`src/rtl/node_port_arbiter_if.sv`:
```
// Handshake and strobe bundle between the three instruction sources, the arbiter
// and the node controller.
interface node_port_arbiter_if #(
    parameter int unsigned WIDTH     = 32,
    parameter int unsigned CNT_WIDTH = 16
);
    logic                 cs_left;
    logic                 cs_right;
    logic                 cs_self;
    logic [WIDTH-1:0]     data_left;
    logic [WIDTH-1:0]     data_right;
    logic [WIDTH-1:0]     data_self;
    logic                 out_ready;
    logic                 out_valid;
    logic [WIDTH-1:0]     out_data;
    logic [1:0]           out_src;
    logic                 drop_left;
    logic                 drop_right;
    logic                 drop_self;
    logic [2:0]           pending;
    logic [CNT_WIDTH-1:0] fwd_count;

    // Environment side: sources and the node controller.
    modport master (
        output cs_left, cs_right, cs_self, data_left, data_right, data_self, out_ready,
        input  out_valid, out_data, out_src, drop_left, drop_right, drop_self, pending,
               fwd_count
    );

    // Arbiter side.
    modport slave (
        input  cs_left, cs_right, cs_self, data_left, data_right, data_self, out_ready,
        output out_valid, out_data, out_src, drop_left, drop_right, drop_self, pending,
               fwd_count
    );
endinterface

```
`src/rtl/node_port_arbiter.sv`:
```
// Buffered round-robin arbiter for the left, right and self instruction sources of
// a 1-D interconnect node; one instruction at a time over valid/ready.
module node_port_arbiter #(
    parameter int unsigned WIDTH     = 32,
    parameter int unsigned DEPTH     = 2,
    parameter int unsigned CNT_WIDTH = 16
) (
    input logic               clk,
    input logic               reset_n,
    node_port_arbiter_if.slave bus
);
    localparam int unsigned AddrWidth = $clog2(DEPTH);
    localparam int unsigned PtrWidth  = AddrWidth + 1;

    // Port index 0 = left, 1 = right, 2 = self; source tag is index + 1.
    logic [2:0]           csVec;
    logic [WIDTH-1:0]     dataIn [3];
    logic [WIDTH-1:0]     mem [3][DEPTH];
    logic [PtrWidth-1:0]  wrPtr [3];
    logic [PtrWidth-1:0]  rdPtr [3];
    logic [2:0]           notEmpty;
    logic [2:0]           isFull;
    logic [2:0]           push;
    logic [2:0]           pop;
    logic [2:0]           dropQ;

    logic [1:0]           lastGrant;
    logic                 outValidQ;
    logic [WIDTH-1:0]     outDataQ;
    logic [1:0]           outSrcQ;
    logic [CNT_WIDTH-1:0] fwdCountQ;

    logic                 loadEn;
    logic                 grantValid;
    logic [1:0]           grantIdx;
    logic [1:0]           cand;
    logic [WIDTH-1:0]     headData;

    assign csVec     = {bus.cs_self, bus.cs_right, bus.cs_left};
    assign dataIn[0] = bus.data_left;
    assign dataIn[1] = bus.data_right;
    assign dataIn[2] = bus.data_self;

    always_comb begin
        for (int p = 0; p < 3; p++) begin
            notEmpty[p] = wrPtr[p] != rdPtr[p];
            isFull[p]   = (wrPtr[p][AddrWidth] != rdPtr[p][AddrWidth]) &&
                          (wrPtr[p][AddrWidth-1:0] == rdPtr[p][AddrWidth-1:0]);
            // A full FIFO still takes a push when its head leaves in the same cycle.
            push[p]     = csVec[p] && (!isFull[p] || pop[p]);
        end
    end

    assign loadEn = !outValidQ || bus.out_ready;

    // Search starts one past the last grant and wraps left -> right -> self.
    always_comb begin
        grantValid = 1'b0;
        grantIdx   = lastGrant;
        cand       = lastGrant;
        for (int k = 0; k < 3; k++) begin
            cand = (cand == 2'd2) ? 2'd0 : cand + 2'd1;
            if (!grantValid && notEmpty[cand]) begin
                grantValid = 1'b1;
                grantIdx   = cand;
            end
        end
    end

    always_comb begin
        pop = 3'b000;
        if (loadEn && grantValid) begin
            pop = 3'b001 << grantIdx;
        end
    end

    assign headData = mem[grantIdx][rdPtr[grantIdx][AddrWidth-1:0]];

    always_ff @(posedge clk) begin
        if (!reset_n) begin
            for (int p = 0; p < 3; p++) begin
                wrPtr[p] <= '0;
                rdPtr[p] <= '0;
            end
            dropQ <= 3'b000;
        end else begin
            for (int p = 0; p < 3; p++) begin
                if (push[p]) begin
                    mem[p][wrPtr[p][AddrWidth-1:0]] <= dataIn[p];
                    wrPtr[p] <= wrPtr[p] + 1'b1;
                end
                if (pop[p]) begin
                    rdPtr[p] <= rdPtr[p] + 1'b1;
                end
                dropQ[p] <= csVec[p] && isFull[p] && !pop[p];
            end
        end
    end

    always_ff @(posedge clk) begin
        if (!reset_n) begin
            outValidQ <= 1'b0;
            outDataQ  <= '0;
            outSrcQ   <= 2'b00;
            lastGrant <= 2'd2;
            fwdCountQ <= '0;
        end else begin
            if (outValidQ && bus.out_ready) begin
                fwdCountQ <= fwdCountQ + 1'b1;
            end
            if (loadEn) begin
                if (grantValid) begin
                    outValidQ <= 1'b1;
                    outDataQ  <= headData;
                    outSrcQ   <= grantIdx + 2'd1;
                    lastGrant <= grantIdx;
                end else begin
                    // Idle: data keeps its last value, only valid and tag clear.
                    outValidQ <= 1'b0;
                    outSrcQ   <= 2'b00;
                end
            end
        end
    end

    assign bus.out_valid  = outValidQ;
    assign bus.out_data   = outDataQ;
    assign bus.out_src    = outSrcQ;
    assign bus.drop_left  = dropQ[0];
    assign bus.drop_right = dropQ[1];
    assign bus.drop_self  = dropQ[2];
    assign bus.pending    = notEmpty;
    assign bus.fwd_count  = fwdCountQ;
endmodule

```
`src/flat_wrapper.sv`:
```
// flat-port wrapper written by rule: the top's interface ports become plain ports
module node_port_arbiter_flat 
#(
    parameter int unsigned WIDTH     = 32,
    parameter int unsigned DEPTH     = 2,
    parameter int unsigned CNT_WIDTH = 16
)
  (clk, reset_n, bus_cs_left, bus_cs_right, bus_cs_self, bus_data_left, bus_data_right, bus_data_self, bus_out_ready, bus_out_valid, bus_out_data, bus_out_src, bus_drop_left, bus_drop_right, bus_drop_self, bus_pending, bus_fwd_count);
  node_port_arbiter_if #(.WIDTH(WIDTH), .CNT_WIDTH(CNT_WIDTH)) bus_i ();
  input logic clk;
  input logic reset_n;
  input wire logic [$bits(bus_i.cs_left)-1:0] bus_cs_left;
  input wire logic [$bits(bus_i.cs_right)-1:0] bus_cs_right;
  input wire logic [$bits(bus_i.cs_self)-1:0] bus_cs_self;
  input wire logic [$bits(bus_i.data_left)-1:0] bus_data_left;
  input wire logic [$bits(bus_i.data_right)-1:0] bus_data_right;
  input wire logic [$bits(bus_i.data_self)-1:0] bus_data_self;
  input wire logic [$bits(bus_i.out_ready)-1:0] bus_out_ready;
  output wire logic [$bits(bus_i.out_valid)-1:0] bus_out_valid;
  output wire logic [$bits(bus_i.out_data)-1:0] bus_out_data;
  output wire logic [$bits(bus_i.out_src)-1:0] bus_out_src;
  output wire logic [$bits(bus_i.drop_left)-1:0] bus_drop_left;
  output wire logic [$bits(bus_i.drop_right)-1:0] bus_drop_right;
  output wire logic [$bits(bus_i.drop_self)-1:0] bus_drop_self;
  output wire logic [$bits(bus_i.pending)-1:0] bus_pending;
  output wire logic [$bits(bus_i.fwd_count)-1:0] bus_fwd_count;
  assign bus_i.cs_left = bus_cs_left;
  assign bus_i.cs_right = bus_cs_right;
  assign bus_i.cs_self = bus_cs_self;
  assign bus_i.data_left = bus_data_left;
  assign bus_i.data_right = bus_data_right;
  assign bus_i.data_self = bus_data_self;
  assign bus_i.out_ready = bus_out_ready;
  assign bus_out_valid = bus_i.out_valid;
  assign bus_out_data = bus_i.out_data;
  assign bus_out_src = bus_i.out_src;
  assign bus_drop_left = bus_i.drop_left;
  assign bus_drop_right = bus_i.drop_right;
  assign bus_drop_self = bus_i.drop_self;
  assign bus_pending = bus_i.pending;
  assign bus_fwd_count = bus_i.fwd_count;
  node_port_arbiter #(.WIDTH(WIDTH), .DEPTH(DEPTH), .CNT_WIDTH(CNT_WIDTH)) u_core (.clk(clk), .reset_n(reset_n), .bus(bus_i));
endmodule
```
`config.mk`:
```
export PLATFORM = asap7
export DESIGN_NAME = node_port_arbiter_flat
export DESIGN_NICKNAME = d
export VERILOG_FILES = /design/src/rtl/node_port_arbiter_if.sv /design/src/rtl/node_port_arbiter.sv /design/src/flat_wrapper.sv
export SDC_FILE = /design/constraint.sdc
export NUM_CORES = 1
export LEC_CHECK = 0
export BUFFER_PORTS_ARGS = -buffer_cell BUFx2_ASAP7_75t_R
export CORE_ASPECT_RATIO = 1.75
export CORE_UTILIZATION = 45
export CORNER = WC
export CTS_BUF_LIST = BUFx16f_ASAP7_75t_R
export DETAILED_ROUTE_END_ITERATION = 8
export GPL_TIMING_DRIVEN = 1
export MAX_ROUTING_LAYER = M5
export PLACE_DENSITY = 0.66
export SYNTH_ARGS = -nofsm -noshare
export SYNTH_HDL_FRONTEND = slang
export SYNTH_SLANG_ARGS = --single-unit
```
`constraint.sdc`:
```
# times in ps, capacitances in fF
create_clock -name clk -period 1330 [get_ports clk]
set_clock_uncertainty 10 [all_clocks]
set_input_delay 133 -clock clk [delete_from_list [all_inputs] [get_ports clk]]
set_output_delay 133 -clock clk [all_outputs]
set_load 10 [all_outputs]
```
`asap7_excerpts/config.mk`:
```
# Excerpt of asap7/config.mk
# The design's config.mk overrides what is set with ?=.
export DONT_USE_CELLS          = *x1p*_ASAP7* *xp*_ASAP7*
export DONT_USE_CELLS          += SDF* ICG*
export MIN_ROUTING_LAYER       ?= M2
export MIN_CLK_ROUTING_LAYER   ?= M4
export MAX_ROUTING_LAYER       ?= M7
```
`asap7_excerpts/tech.lef`:
```
# Excerpt of asap7/lef/asap7_tech_1x_201209.lef
LAYER M1
  TYPE ROUTING ;
  DIRECTION VERTICAL ;
  PITCH 0.036 ;
  WIDTH 0.018 ;
END M1
LAYER M2
  TYPE ROUTING ;
  DIRECTION HORIZONTAL ;
  WIDTH 0.018 ;
  PITCH 0.045 0.036 ;
END M2
LAYER M3
  TYPE ROUTING ;
  DIRECTION VERTICAL ;
  PITCH 0.036 ;
  WIDTH 0.018 ;
END M3
LAYER M4
  TYPE ROUTING ;
  DIRECTION HORIZONTAL ;
  PITCH 0.048 ;
  WIDTH 0.024 ;
END M4
LAYER M5
  TYPE ROUTING ;
  DIRECTION VERTICAL ;
  PITCH 0.048 ;
  WIDTH 0.024 ;
END M5
LAYER M6
  TYPE ROUTING ;
  DIRECTION HORIZONTAL ;
  PITCH 0.064 ;
  WIDTH 0.032 ;
END M6
LAYER M7
  TYPE ROUTING ;
  DIRECTION VERTICAL ;
  PITCH 0.064 ;
  WIDTH 0.032 ;
  TYPE ROUTING ;
  DIRECTION VERTICAL ;
END M7
# Excerpt of asap7/lef/asap7sc7p5t_28_R_1x_220121a.lef
SITE asap7sc7p5t
  CLASS CORE ;
  SIZE 0.054 BY 0.270 ;
END asap7sc7p5t
```
`asap7_excerpts/setRC.tcl`:
```
# Excerpt of asap7/setRC.tcl
# kohm/um and fF/um, for estimates until the routed wires are extracted.
set_layer_rc -layer M2 -resistance 4.62311E-02 -capacitance 1.84542E-01
set_layer_rc -layer M3 -resistance 3.63251E-02 -capacitance 1.53955E-01
set_layer_rc -layer M4 -resistance 2.03083E-02 -capacitance 1.89434E-01
set_layer_rc -layer M5 -resistance 1.93005E-02 -capacitance 1.71593E-01
set_layer_rc -layer M6 -resistance 1.18619E-02 -capacitance 1.76146E-01
set_layer_rc -layer M7 -resistance 1.25311E-02 -capacitance 1.47030E-01
set_wire_rc -signal -resistance 3.23151E-02 -capacitance 1.73323E-01
set_wire_rc -clock -resistance 5.13971E-02 -capacitance 1.44549E-01
```
`asap7_excerpts/cells.lib`:
```
/* Parts of the Liberty data used for synthesis and timing (excerpt, values as in the source). It
   holds, for a selection of cell families, the type with the most total area after synthesis of the
   first run. Some cells of the worst setup path after layout of the first run are included. Delay
   tables are given for some arcs of that path. Where several tables fit an arc's edges, the slowest
   sets its delay; tables that set no delay on this path are left out. Further tables are examples,
   with their first few index points only. All files have the units and conditions of the first.
   Other cells, attributes and tables are omitted. */
/* asap7/lib/NLDM/asap7sc7p5t_AO_RVT_SS_nldm_211120.lib.gz */
library (asap7sc7p5t_AO_RVT_SS_nldm_211120) {
  delay_model : table_lookup;
  capacitive_load_unit (1,ff);
  leakage_power_unit : "1pW";
  time_unit : "1ps";
  voltage_unit : "1V";
  nom_temperature : 100;
  nom_voltage : 0.63;
  operating_conditions (PVT_0P63V_100C) {
    process : 1;
    temperature : 100;
    voltage : 0.63;
  }
  lu_table_template (delay_template_7x7_x1) {
    variable_1 : input_net_transition;
    variable_2 : total_output_net_capacitance;
  }
  cell (AO221x2_ASAP7_75t_R) {
    area : 0.16038;
    pin (Y) {
      direction : output;
      function : "(A1 * A2) + (B1 * B2) + (C)";
      timing () {
        related_pin : "A2";
        timing_sense : positive_unate;
        timing_type : combinational;
        when : "(A1 * B1 * !B2 * !C)";
        cell_rise (delay_template_7x7_x1) {
          index_1 ("5, 10, 20, 40, 80, 160, 320");
          index_2 ("1.44, 2.88, 5.76, 11.52, 23.04, 46.08, 92.16");
          values ( \
            "43.9658, 50.7839, 62.062, 81.8334, 119.413, 193.51, 341.159", \
            "45.2644, 52.1115, 63.373, 83.1516, 120.729, 194.833, 342.478", \
            "47.8788, 54.7055, 65.9641, 85.7568, 123.334, 197.444, 345.093", \
            "53.2169, 60.0115, 71.2711, 91.0766, 128.661, 202.776, 350.427", \
            "63.2897, 70.1377, 81.387, 101.218, 138.831, 212.969, 360.626", \
            "78.9403, 86.1845, 97.804, 117.898, 155.574, 229.803, 377.343", \
            "102.705, 110.587, 122.74, 143.262, 181.122, 255.32, 403.171" \
          );
        }
      }
    }
    pin (A1) {
      direction : input;
      capacitance : 0.436488;
    }
    pin (A2) {
      direction : input;
      capacitance : 0.404571;
    }
    pin (B1) {
      direction : input;
      capacitance : 0.483565;
    }
    pin (B2) {
      direction : input;
      capacitance : 0.450588;
    }
    pin (C) {
      direction : input;
      capacitance : 0.447812;
    }
  }
}
/* asap7/lib/NLDM/asap7sc7p5t_INVBUF_RVT_SS_nldm_220122.lib.gz */
library (asap7sc7p5t_INVBUF_RVT_SS_nldm_211120) {
  cell (INVx1_ASAP7_75t_R) {
    area : 0.04374;
    leakage_power () {
      value : 707.158;
    }
    pin (Y) {
      direction : output;
      function : "!A";
    }
    pin (A) {
      direction : input;
      capacitance : 0.578766;
    }
  }
}
/* asap7/lib/NLDM/asap7sc7p5t_OA_RVT_SS_nldm_211120.lib.gz */
library (asap7sc7p5t_OA_RVT_SS_nldm_211120) {
  power_lut_template (power_template_7x7_x1) {
    variable_1 : input_transition_time;
    variable_2 : total_output_net_capacitance;
  }
  cell (OA21x2_ASAP7_75t_R) {
    area : 0.10206;
    leakage_power () {
      value : 2495.68;
    }
    pin (Y) {
      direction : output;
      function : "(A1 * B) + (A2 * B)";
      internal_power () {
        related_pin : "B";
        when : "(!A1 * A2)";
        rise_power (power_template_7x7_x1) {
          index_1 ("5, 10, 20");
          index_2 ("1.44, 2.88");
          values ( \
            "0.137654, 0.143701", \
            "0.135728, 0.141562", \
            "0.132475, 0.137758" \
          );
        }
      }
    }
    pin (A1) {
      direction : input;
      capacitance : 0.513005;
    }
    pin (A2) {
      direction : input;
      capacitance : 0.542924;
    }
    pin (B) {
      direction : input;
      capacitance : 0.531608;
    }
  }
}
/* asap7/lib/NLDM/asap7sc7p5t_SEQ_RVT_SS_nldm_220123.lib */
library (asap7sc7p5t_SEQ_RVT_SS_nldm_220123) {
  power_lut_template (passive_power_template_7x1) {
    variable_1 : input_transition_time;
  }
  cell (DFFHQNx1_ASAP7_75t_R) {
    area : 0.2916;
    leakage_power () {
      value : 3148.24;
    }
    pin (QN) {
      direction : output;
      function : "IQN";
    }
    pin (CLK) {
      direction : input;
      capacitance : 0.446638;
      internal_power () {
        when : "(!D * !QN)";
        fall_power (passive_power_template_7x1) {
          index_1 ("5, 10");
          values ( \
            "0.451302, 0.449199" \
          );
        }
      }
    }
    pin (D) {
      direction : input;
      capacitance : 0.524726;
    }
    ff (IQN,IQNN) {
      clocked_on : "CLK";
      next_state : "!D";
    }
  }
}
/* asap7/lib/NLDM/asap7sc7p5t_SIMPLE_RVT_SS_nldm_211120.lib.gz */
library (asap7sc7p5t_SIMPLE_RVT_SS_nldm_211120) {
  lu_table_template (delay_template_7x7_x1) {
    variable_1 : input_net_transition;
    variable_2 : total_output_net_capacitance;
  }
  cell (NAND2x1_ASAP7_75t_R) {
    area : 0.08748;
    leakage_power () {
      value : 1019.9;
    }
    pin (Y) {
      direction : output;
      function : "(!A) + (!B)";
    }
    pin (A) {
      direction : input;
      capacitance : 0.924899;
    }
    pin (B) {
      direction : input;
      capacitance : 0.924444;
    }
  }
  cell (NOR2x2_ASAP7_75t_R) {
    area : 0.1458;
    pin (Y) {
      direction : output;
      function : "(!A * !B)";
      timing () {
        related_pin : "B";
        timing_sense : negative_unate;
        timing_type : combinational;
        cell_fall (delay_template_7x7_x1) {
          index_1 ("5, 10, 20, 40, 80, 160, 320");
          index_2 ("1.44, 2.88, 5.76, 11.52, 23.04, 46.08, 92.16");
          values ( \
            "10.3059, 13.9895, 21.1008, 35.1225, 63.0514, 118.84, 230.519", \
            "12.0117, 15.7406, 22.9417, 36.9486, 64.8714, 120.69, 232.24", \
            "15.6109, 19.4243, 26.5561, 40.7421, 68.6444, 124.404, 235.833", \
            "20.764, 25.9905, 34.0992, 48.1849, 76.2921, 132.044, 243.336", \
            "28.0662, 35.3628, 46.5631, 63.4651, 91.5749, 147.092, 258.34", \
            "38.5984, 48.7032, 64.3616, 87.7314, 122.444, 178.716, 288.761", \
            "54.1154, 67.5355, 89.3344, 121.215, 169.709, 239.811, 352.845" \
          );
        }
      }
    }
    pin (A) {
      direction : input;
      capacitance : 1.81013;
    }
    pin (B) {
      direction : input;
      capacitance : 1.92722;
    }
  }
}
```
# Cells and area after synthesis of the first run, for the excerpt's cell types
# cell count area_um2
set synth_cells_by_type {}
lappend synth_cells_by_type {DFFHQNx1 260 75.816}
lappend synth_cells_by_type {OA21x2 196 20.004}
lappend synth_cells_by_type {NAND2x1 169 14.784}
lappend synth_cells_by_type {INVx1 165 7.217}
lappend synth_cells_by_type {AO221x2 1 0.160}
lappend synth_cells_by_type {NOR2x2 1 0.146}
lappend synth_cells_by_type {{types not in the excerpt (31)} 513 53.713}
lappend synth_cells_by_type {{all cells} 1305 171.840}

# Slew, load and delay along the final worst setup path of the first run
# Extracted parasitics: loads include the wires, and delays are computed at the effective capacitance, not at the whole load.
dict set report layout_launch {
  path_type {register -> register}
  launch_clk_at_ps 95.2
}
# cell pins edges input_wire_delay_ps input_slew_ps load_cap_fF cell_delay_ps
set layout_arcs {}
lappend layout_arcs {DFFHQNx1 {CLK to QN} {rise to fall} 0.0 24.0 6.27 118.7}
lappend layout_arcs {XOR2x2 {A to Y} {fall to rise} 0.6 88.6 2.73 74.2}
lappend layout_arcs {OA211x2 {A1 to Y} {rise to rise} 0.2 30.5 1.35 45.1}
lappend layout_arcs {AO221x2 {A2 to Y} {rise to rise} 0.1 22.3 20.43 108.5}
lappend layout_arcs {AO32x2 {B1 to Y} {rise to rise} 3.6 169.7 28.06 173.1}
lappend layout_arcs {NOR2x2 {B to Y} {rise to fall} 2.7 222.5 27.15 148.9}
lappend layout_arcs {OR3x1 {A to Y} {fall to fall} 6.2 188.5 0.54 73.1}
lappend layout_arcs {AO32x1 {A3 to Y} {fall to fall} 0.1 21.4 0.82 49.5}
dict set report layout_capture {
  arrival_time_ps 900.0
  t_required_ps 1403.4
  setup_slack_ps 503.4
}

==> results of run 1 <==
-- metal layers --
metal,global-route usage [%],vias up
M7,-,-
M6,-,0
M5,2.14,0
M4,2.25,91
M3,20.4,566
M2,20.7,6140
M1,-,4464
-- layout make-up --
cell class / count / share of cell area [%]
tap: 190 / 2.99
clock inverter: 7 / 0.409
clock buffer: 15 / 2.60
sequential: 260 / 40.9
multi-input combinational: 759 / 42.2
timing repair buffer: 174 / 6.92
inverter: 166 / 3.94
-- cells in the mapped netlist --
master    number  area (um^2)
DFFHQNx1     260         75.8
OA21x2       196         20.0
NAND2x1      169         14.8
INVx1        165         7.22
BUFx2         73         5.32
OR4x1         68         6.94
AND2x2        51         4.46
OR3x1         46         4.02
BUFx3         38         3.32
NOR2x1        36         3.15
AO32x1        35         4.08
OAI22x1       33         4.81
AO22x1        32         4.20
AND3x1        20         1.75
XNOR2x2       13         2.08
OAI21x1       10         1.17
AO21x1         9        0.787
BUFx12f        6         1.57
XOR2x2         6        0.962
AOI21x1        5        0.583
OA211x2        5        0.583
OR2x2          5        0.437
AOI221x1       4        0.816
XNOR2x1        3        0.525
AND2x4         2        0.292
AND3x4         2        0.408
BUFx6f         2        0.292
NAND2x2        2        0.292
AND4x1         1        0.102
AND4x2         1        0.117
AO221x2        1        0.160
AOI211x1       1        0.175
BUFx5          1        0.117
INVx2          1       0.0583
NOR2x2         1        0.146
NOR3x1         1        0.160
OR5x1          1        0.117
-- registers in the layout (all words and copies together), names as in the netlist --
register,cells
u_core.rdPtr,6
u_core.bus.out_valid,1
u_core.dropQ,3
u_core.mem,192
u_core.bus.out_data,32
u_core.lastGrant,2
u_core.bus.fwd_count,16
u_core.bus.out_src,2
u_core.wrPtr,6
-- cells by family (layout without fill, tap and decap cells) --
family | count (synthesis) | count (layout)
simple gates | 406 | 406
compound gates | 331 | 331
buf+inv | 286 | 362
flops | 260 | 260
xor+xnor | 22 | 22
-- power by group --
part / internal (mW) / total, mW / switching [mW]
Clock: 0.0628 / 0.125 / 0.0625
Sequential: 0.298 / 0.343 / 0.0442
Combinational: 0.212 / 0.437 / 0.223
-- through the flow --
| step | util (%) | area, um^2 |
|---|---|---|
| after floorplan | - | 172 |
| after global placement | 47.5 | 180 |
| after CTS | 49.0 | 185 |
| final | 49.0 | 185 |
| after global routing | 49.0 | 185 |
| after detailed placement | 47.5 | 180 |
-- critical path, delay by kind of cell, from the launching register on --
family / cells / cell delay (ps)
flip-flops: 1 / 119
AO/OA/AOI/OAI: 4 / 376
XOR/XNOR: 1 / 74
AND/OR/NAND/NOR: 2 / 222
-- worst paths after layout --
check / startpoint / to / slack [ps] / cells past startpoint
max: u_core.wrPtr[0][2] / u_core.bus.out_data[13] / 503 / 7
max reg2reg: u_core.wrPtr[0][2] / u_core.bus.out_data[13] / 503 / 7
min: bus_cs_left / u_core.dropQ[0] / 56 / 2
min reg2reg: u_core.bus.out_data[27] / u_core.bus.out_data[27] / 86 / 2
==> metrics, run 1 <==
Site Rows between 90 and 100; H-Tree Depth 1; simple-gate share of the synthesized area 21.6%; largest family of logic cells by synthesized area compound AO/OA/AOI/OAI gates; status finished clean; vias in the first global route between 10000 and 15000; Worst Setup End Kind register; Lkg Pwr 2080 nW; TritonCTS Buffers 15; RSZ-0062 raised after global routing no; Power Total a little over 0.9 mW; root buffer cell BUFx16f; routed vias/inst 7.17; Fill cells 1958; crit-path max FO 33; # clock sinks between 200 and 300; post-synthesis compound-gate area fraction between 20% and 30%; fraction of layout cells with a size suffix above 1 35.1%; Syn Nets 1407; final setup vio count 0; VDD IR max 0.00159 V; Worst EP required 1403 ps; Post-route DRC 0; most frequent cells in the layout 260 x DFFHQNx1, 196 x OA21x2, 169 x NAND2x1, 169 x BUFx2, 164 x INVx1; I/O Buffers approximately 160; Mapped Area 172 um^2; Hold WC Path Type primary input to register; largest net degree at the start of global routing between 60 and 70; Final Net Count 1478; Core Region 378 um^2; post-synth cell types 37; Final TNS setup 0 ps; CTS tree built; max frequency 1210 MHz; Clk Latency, worst-skew pair 95 ps; postcts setup bufs 0; All-Layer GR Usage 12.3%; Pwr Density 4890 nW/um^2; Yosys Warn Count 3; commonest non-fill, non-tap cell in the layout DFFHQNx1; CP cell instances XOR2x2 -> OA211x2 -> AO221x2 -> AO32x2 -> NOR2x2 -> OR3x1 -> AO32x1; sequential cell area fraction in the yosys report 44.1%; cts hold-fix bufs 0; Total Die Area 467 um^2; wire length per cell around 2.3 um; diodes inserted 0; maxcap violations 0; M2 Wirelength 1390 um; area delta synth->final 7.76%; highest routed layer M5; Post-Synthesis Cells 1305; Register Area ~76 um^2; routed vias 11300; Syn Area/Cell 0.132 um^2; pre-CTS setup slack 517 ps; post-detailed-route count of antenna-violating nets 0; CTS max path bufs 3; Resized cells post-CTS 0; chip width between 15 and 20 um; largest incremental delay on the critical path 173 ps; adder-cell share of the synthesized area 0%; Die Y between 20 and 30 um; Final Hold Viols 0; Arrival @ worst endpoint roughly 900 ps; Top Ports approximately 160; crit path max-delay cell type AO32x2; routability cong. 0.611; first-pass GRT wire length 5650 um; max-slew violations 0; flops & latches, synth 260; Slew @ Worst Pin 264 ps; DRT iter0 DRCs ~210; Final HPWL DP 2550 um; critical path class register to register; xor-xnor portion of the synthesized cell area 2.08%; initial core utilization approximately 45%; crit path time final roughly 830 ps; Multi-input gate area 78.1 um^2; Detailed Routing Iterations Pass 1 4; Routed M4 length ~300 um; grt ovf 0; slew margin rel. about 18%; CP startpoint kind register; Finished Layout Cells 1571; M3 wire length 1880 um; placed instance count ~1500; Fin Hold WS between 50 and 60 ps; Worst-path clk slew between 20 and 25 ps; Setup WS post-layout a little over 500 ps; final WL 3680 um; period utilisation layout slightly above 60%
Power figures use the tool's default switching activity.
==> run 2: changes to the inputs <==
==> constraint.sdc (replaced) <==
# times in ps, capacitances in fF
create_clock -name clk -period 820 [get_ports clk]
set_clock_uncertainty 10 [all_clocks]
set_input_delay 82 -clock clk [delete_from_list [all_inputs] [get_ports clk]]
set_output_delay 82 -clock clk [all_outputs]
set_load 10 [all_outputs]
==> metrics, run 2 (synthesized netlist as in run 1, its figures left out) <==
status finished clean (unchanged); Arrival @ worst endpoint 758 ps (was 900 ps); Core Region 378 um^2 (unchanged); sw frac 36.3% (was 36.4%); Power Total 1.48 mW (was 0.906 mW); Worst-path clk slew 26 ps (was 24 ps); post-detailed-route count of antenna-violating nets 0 (unchanged); crit-path max FO 33 (unchanged); WP buf/inv 0 (unchanged); final WL 3810 um (was 3680 um); commonest non-fill, non-tap cell in the layout DFFHQNx1 (unchanged); final setup vio count 0 (unchanged); Lkg Pwr 2110 nW (was 2080 nW); critical path class register to register (unchanged); routability cong. 0.593 (was 0.611); max-slew violations 0 (unchanged); combinational power share 48.0% (was 48.2%); root buffer cell BUFx16f (unchanged); # clock sinks 260 (unchanged); chip width 16.8 um (unchanged); largest net degree at the start of global routing 51 (was 65); vias in the first global route 10700 (was 10600); Total Die Area 467 um^2 (unchanged); Largest register FFs 192 (unchanged); routed vias/inst 7.18 (was 7.17); Clock Power Share 14.6% (was 13.9%); period utilisation layout 83.3% (was 62.1%); RSZ-0062 raised after global routing no (unchanged); placed instance count 1556 (was 1549); CTS tree built (unchanged); Die Y 27.8 um (unchanged); DRT iter0 DRCs 138 (was 213); most frequent cells in the layout 260 x DFFHQNx1, 196 x OA21x2, 172 x BUFx2, 169 x NAND2x1, 167 x INVx1 (was 260 x DFFHQNx1, 196 x OA21x2, 169 x NAND2x1, 169 x BUFx2, 164 x INVx1); Final HPWL DP 2560 um (was 2550 um); max frequency 1460 MHz (was 1210 MHz); Pwr Density 7960 nW/um^2 (was 4890 nW/um^2); Finished Layout Cells 1580 (was 1571); crit path max-delay cell type NOR2x2 (was AO32x2); Worst EP required 895 ps (was 1403 ps); Clk Latency, worst-skew pair 95 ps (about the same); routed vias 11300 (about the same); Final Net Count 1485 (was 1478); area delta synth->final 8.43% (was 7.76%); Slew @ Worst Pin 268 ps (was 264 ps); CP cell instances XNOR2x1 -> AND4x1 -> OR2x2 -> AND3x4 -> NOR2x2 -> OR3x1 -> AO32x1 (was XOR2x2 -> OA211x2 -> AO221x2 -> AO32x2 -> NOR2x2 -> OR3x1 -> AO32x1); CP startpoint kind register (unchanged); H-Tree Depth 1 (unchanged); CTS max path bufs 3 (unchanged); Final Hold Viols 0 (unchanged); reg-to-reg slack, setup 137 ps (was 503 ps); Hold WC Path Type primary input to register (unchanged); first-pass GRT wire length 5780 um (was 5650 um); fraction of layout cells with a size suffix above 1 35.3% (was 35.1%); cts hold-fix bufs 0 (unchanged); Site Rows 95 (unchanged); TritonCTS Buffers 15 (unchanged); wire length per cell 2.41 um (was 2.34 um); maxcap violations 0 (unchanged); grt ovf 0 (unchanged); Final TNS setup 0 ps (unchanged); largest incremental delay on the critical path 122 ps (was 173 ps); Top Ports 159 (unchanged); diodes inserted 0 (unchanged); Pint 0.943 mW (was 0.573 mW); I/O Buffers 158 (unchanged); Seq pwr share 37.4% (was 37.9%); Resized cells post-CTS 0 (unchanged); Switch Pwr 0.538 mW (was 0.330 mW); Crit path max-delay family simple AND/OR/NAND/NOR gates (was compound AO/OA/AOI/OAI gates); VDD IR max 0.00312 V (was 0.00159 V); postcts setup bufs 0 (unchanged); All-Layer GR Usage 12.7% (was 12.3%); Detailed Routing Iterations Pass 1 4 (unchanged); crit path time final 683 ps (was 827 ps); Post-route DRC 0 (unchanged); initial core utilization 45.4% (unchanged); Worst Setup End Kind register (unchanged); slew margin rel. 16.2% (was 17.6%)
-- run 2: changes by cell type in the layout (fill, tap and decap cells not counted), sizes merged --
cell  change
BUF       +9
-- run 2: path summary, 6_finish.rpt --
kind / startpoint / to / depth (start not counted)
worst min register to register: u_core.bus.out_data[16] / u_core.bus.out_data[16] / 2
worst max register to register: u_core.wrPtr[0][2] / u_core.bus.out_data[3] / 7
worst min-delay path: bus_cs_left / u_core.dropQ[0] / 2
worst max-delay path: u_core.wrPtr[0][2] / u_core.bus.out_data[3] / 7
-- run 2: per-stage QoR --
| stage | area, um^2 | setup slack, ps | hold WS, ps | util, % |
|---|---|---|---|---|
| after floorplan | 172 | 232 | 75.9 | - |
| after detailed placement | 180 | 148 | 85.2 | 47.7 |
| final | 186 | 137 | 3.28 | 49.3 |
| after global placement | 180 | 155 | 84.7 | 47.7 |
| after global routing | 186 | 119 | 1.51 | 49.3 |
| after CTS | 186 | 143 | 2.16 | 49.3 |
-- run 2: power by group through the flow --
stage	clock, mW	sequential, mW	combinational (mW)
after detailed placement	0	0.565	0.710
after floorplan	0	0.557	0.697
after CTS	0.218	0.556	0.713
final	0.216	0.555	0.712
after global routing	0.226	0.561	0.746
after global placement	0	0.565	0.708
-- run 2: routing by layer --
layer / routed length, um / GRT usage [%] / share of wire [%] / vias up
M2: 1430 / 21.4 / 38 / 6192
M3: 1910 / 20.7 / 50 / 573
M5: 107 / 2.04 / 2.8 / 0
M4: 358 / 3.13 / 9.4 / 101
M6: 0 / - / 0 / 0
M7: 0 / - / 0 / -
M1: - / - / - / 4478
-- run 2: area by class of cell --
type,instances,area (um^2)
Clock buffer,17,5.45
Clock inverter,7,0.627
Fill cell,1909,192
Inverter,166,7.29
Multi-Input combinational cell,759,78.1
Sequential cell,260,75.8
Tap cell,190,5.54
Timing Repair Buffer,181,13.4
==> run 3: changes to the inputs <==
--- a/config.mk
+++ b/config.mk
@@ -5,6 +5,7 @@
 export SDC_FILE = /design/constraint.sdc
 export NUM_CORES = 1
 export LEC_CHECK = 0
+export ABC_AREA = 1
 export BUFFER_PORTS_ARGS = -buffer_cell BUFx2_ASAP7_75t_R
 export CORE_ASPECT_RATIO = 1.75
 export CORE_UTILIZATION = 45
==> constraint.sdc (replaced) <==
# times in ps, capacitances in fF
create_clock -name clk -period 670 [get_ports clk]
set_clock_uncertainty 10 [all_clocks]
set_input_delay 67 -clock clk [delete_from_list [all_inputs] [get_ports clk]]
set_output_delay 67 -clock clk [all_outputs]
set_load 10 [all_outputs]
==> metrics, run 3 <==
status finished clean (unchanged); CTS max path bufs 3 (unchanged); Worst Hold Path EP u_core.mem[0][34] (was u_core.dropQ[0]); Final HPWL DP 3020 um (was 2560 um); initial core utilization 45.3% (was 45.4%); Final Net Count 1817 (was 1485); critical path class register to register (unchanged); Post-Synthesis Cells 1457 (was 1305); TritonCTS Buffers 15 (unchanged); vias in the first global route 12500 (was 10700); routed vias/inst 6.88 (was 7.18); max frequency 1500 MHz (was 1460 MHz); first-pass GRT wire length 6490 um (was 5780 um); grt ovf 0 (unchanged); wire length per cell 2.23 um (was 2.41 um); reg-to-reg slack, setup 3 ps (was 137 ps); Core Region 417 um^2 (was 378 um^2); maxcap violations 0 (unchanged); most frequent cells in the layout 281 x NAND2x1, 275 x BUFx2, 259 x DFFHQNx1, 204 x AOI21x1, 111 x INVx1 (was 260 x DFFHQNx1, 196 x OA21x2, 172 x BUFx2, 169 x NAND2x1, 167 x INVx1); Reg2Reg Launch Point u_core.wrPtr[0][1] (was u_core.wrPtr[0][2]); Detailed Routing Iterations Pass 1 3 (was 4); routability cong. 0.590 (was 0.593); Total Die Area 509 um^2 (was 467 um^2); commonest non-fill, non-tap cell in the layout NAND2x1 (was DFFHQNx1); slew margin rel. 37.8% (was 16.2%); ranking of synthesized cells by area DFFHQNx1 40%, NAND2x1 13%, AOI21x1 13% (was DFFHQNx1 44%, OA21x2 12%, NAND2x1 8.6%); predominant post-synthesis flop cell DFFHQNx1 (unchanged); H-Tree Depth 1 (unchanged); # clock sinks 260 (unchanged); CP startpoint kind register (unchanged); crit path time final 667 ps (was 683 ps); pre-CTS setup slack -17.1 ps (was 148 ps); crit-path max FO 35 (was 33); Site Rows 100 (was 95); count leader, synth NAND2x1 (was DFFHQNx1); hold path cells 3 (was 2); final WL 4290 um (was 3810 um); Yosys Warn Count 3 (unchanged); Slew @ Worst Pin 199 ps (was 268 ps); Die Y 29.1 um (was 27.8 um); Reg2Reg Depth 15 (was 7); Syn Area/Cell 0.130 um^2 (was 0.132 um^2); I/O Buffers 158 (unchanged); Top Ports 159 (unchanged); routed vias 13200 (was 11300); max-slew violations 0 (unchanged); flops & latches, synth 260 (unchanged); Worst Setup End Kind register (unchanged); Final Hold Viols 0 (unchanged); Clk Latency, worst-skew pair 96 ps (was 95 ps); diodes inserted 0 (unchanged); Post-route DRC 0 (unchanged); chip width 17.5 um (was 16.8 um); Mapped Area 189 um^2 (was 172 um^2); Arrival @ worst endpoint 736 ps (was 758 ps); period utilisation layout 99.6% (was 83.3%); largest net degree at the start of global routing 41 (was 51); Fin Hold WS 2.40 ps (was 3.28 ps); Hold WC Path Type primary input to register (unchanged); Async S/R FF share, synth 0% (unchanged); worst r2r dst u_core.bus.out_data[9] (was u_core.bus.out_data[3]); Setup WS post-layout 2.65 ps (was 137 ps); CTS tree built (unchanged); hold_sp bus_data_left[2] (was bus_cs_left); Worst EP required 738 ps (was 895 ps); Worst-path clk slew 25 ps (was 26 ps); Synth top area share 40.1% (was 44.1%); sequential cell area fraction in the yosys report 40.1% (was 44.1%); Syn Nets 1559 (was 1407); final setup vio count 0 (unchanged); DRT iter0 DRCs 162 (was 138); area delta synth->final 18.3% (was 8.43%); fraction of layout cells with a size suffix above 1 30.3% (was 35.3%); Largest register FFs 192 (unchanged); All-Layer GR Usage 12.8% (was 12.7%); root buffer cell BUFx16f (unchanged); synth cell count leaders 290 x NAND2x1, 260 x DFFHQNx1, 204 x AOI21x1 (was 260 x DFFHQNx1, 196 x OA21x2, 169 x NAND2x1); largest area contributor in the netlist DFFHQNx1 (unchanged); post-synth cell types 26 (was 37); post-detailed-route count of antenna-violating nets 0 (unchanged); RSZ-0062 raised after global routing yes (was no)
==> run 3: cell count changes after synthesis, moves of 33 or more <==
| cell | change |
|---|---|
| AO32x1 | -34 |
| AOI21x1 | +199 |
| AND2x2 | -42 |
| NOR2x1 | +53 |
| OA21x2 | -91 |
| OAI21x1 | +71 |
| NOR3x1 | +37 |
| AO21x1 | +95 |
| OR4x1 | -68 |
| OR3x1 | -38 |
| INVx1 | -50 |
| OAI22x1 | -33 |
| NAND2x1 | +121 |
==> run 3: metal layers <==
layer  part of all wire [%]  wire length, um  track usage [%]
M2                       39             1680             22.5
M3                       52             2240             21.6
M4                      6.4              275             1.45
M5                      2.1               90             1.79
M6                        0                0                -
M7                        0                0                -
==> run 3: what timing repair did <==
action / 4_1_cts / 5_1_grt
endpoints found under the setup margin: 68 / 185
pin swaps: 2 / 11
resized for setup: 15 / 47
hold endpoints to repair: 140 / 2
setup buffers: 6 / 21
hold buffers: 74 / 1
cloned: 0 / 6
==> run 3: through the flow <==
stage	util (%)	cell area, um^2	TNS (ps)	instances
finish	53.6	223	0	1923
global route	53.6	223	-617	1923
CTS	52.5	219	0	1895
detailed placement	49.6	207	-427	1790
global placement	49.6	207	-253	1790
floorplan	-	190	-1399	1457
==> run 3: worst max-delay path by stage <==
stage,startpoint,to,cells past startpoint
final,u_core.wrPtr[0][1],u_core.bus.out_data[9],15
after global routing,u_core.wrPtr[0][1],u_core.bus.out_data[16],15
after CTS,u_core.rdPtr[1][0],u_core.bus.out_data[3],16
after detailed placement,u_core.lastGrant[0],u_core.bus.out_data[3],16
after global placement,u_core.lastGrant[0],u_core.bus.out_data[3],16
after floorplan,u_core.lastGrant[1],u_core.mem[2][0],15
==> run 3: area by class of cell <==
cell class                      instances  area (um^2)
Fill cell                            2227          194
Tap cell                              200         5.83
Timing Repair Buffer                  340         29.5
Clock buffer                           15         4.81
Sequential cell                       260         75.8
Multi-Input combinational cell        979          101
Inverter                              119         5.44
Clock inverter                         10        0.889
==> run 3: cell families after synthesis <==
| kind of cell | Yosys count | synth area share [%] |
|---|---|---|
| AOI/OAI and AO/OA | 496 | 28.2 |
| and+or+nand+nor | 469 | 23.8 |
| DFF | 260 | 40.1 |
| buffers and inverters | 218 | 6.71 |
| xor gates and xnor gates | 14 | 1.19 |
==> run 3: critical path, cell delays in order, from the launching register on <==
cell,delay (ps)
DFFHQNx1,97
XOR2x2,75
NOR2x1,29
NAND2x1,29
NAND3x1,35
BUFx3,39
NAND3x1,19
NAND2x1,20
OAI21x1,33
BUFx6f,41
BUFx6f,55
NOR3x1,45
AOI21x1,27
AOI21x1,18
NAND2x1,30
AOI21x1,17
Power of run 3 is left out: the tool's default activity adds up to more than one toggle a clock period on the data nets, which glitch-free logic cannot reach.
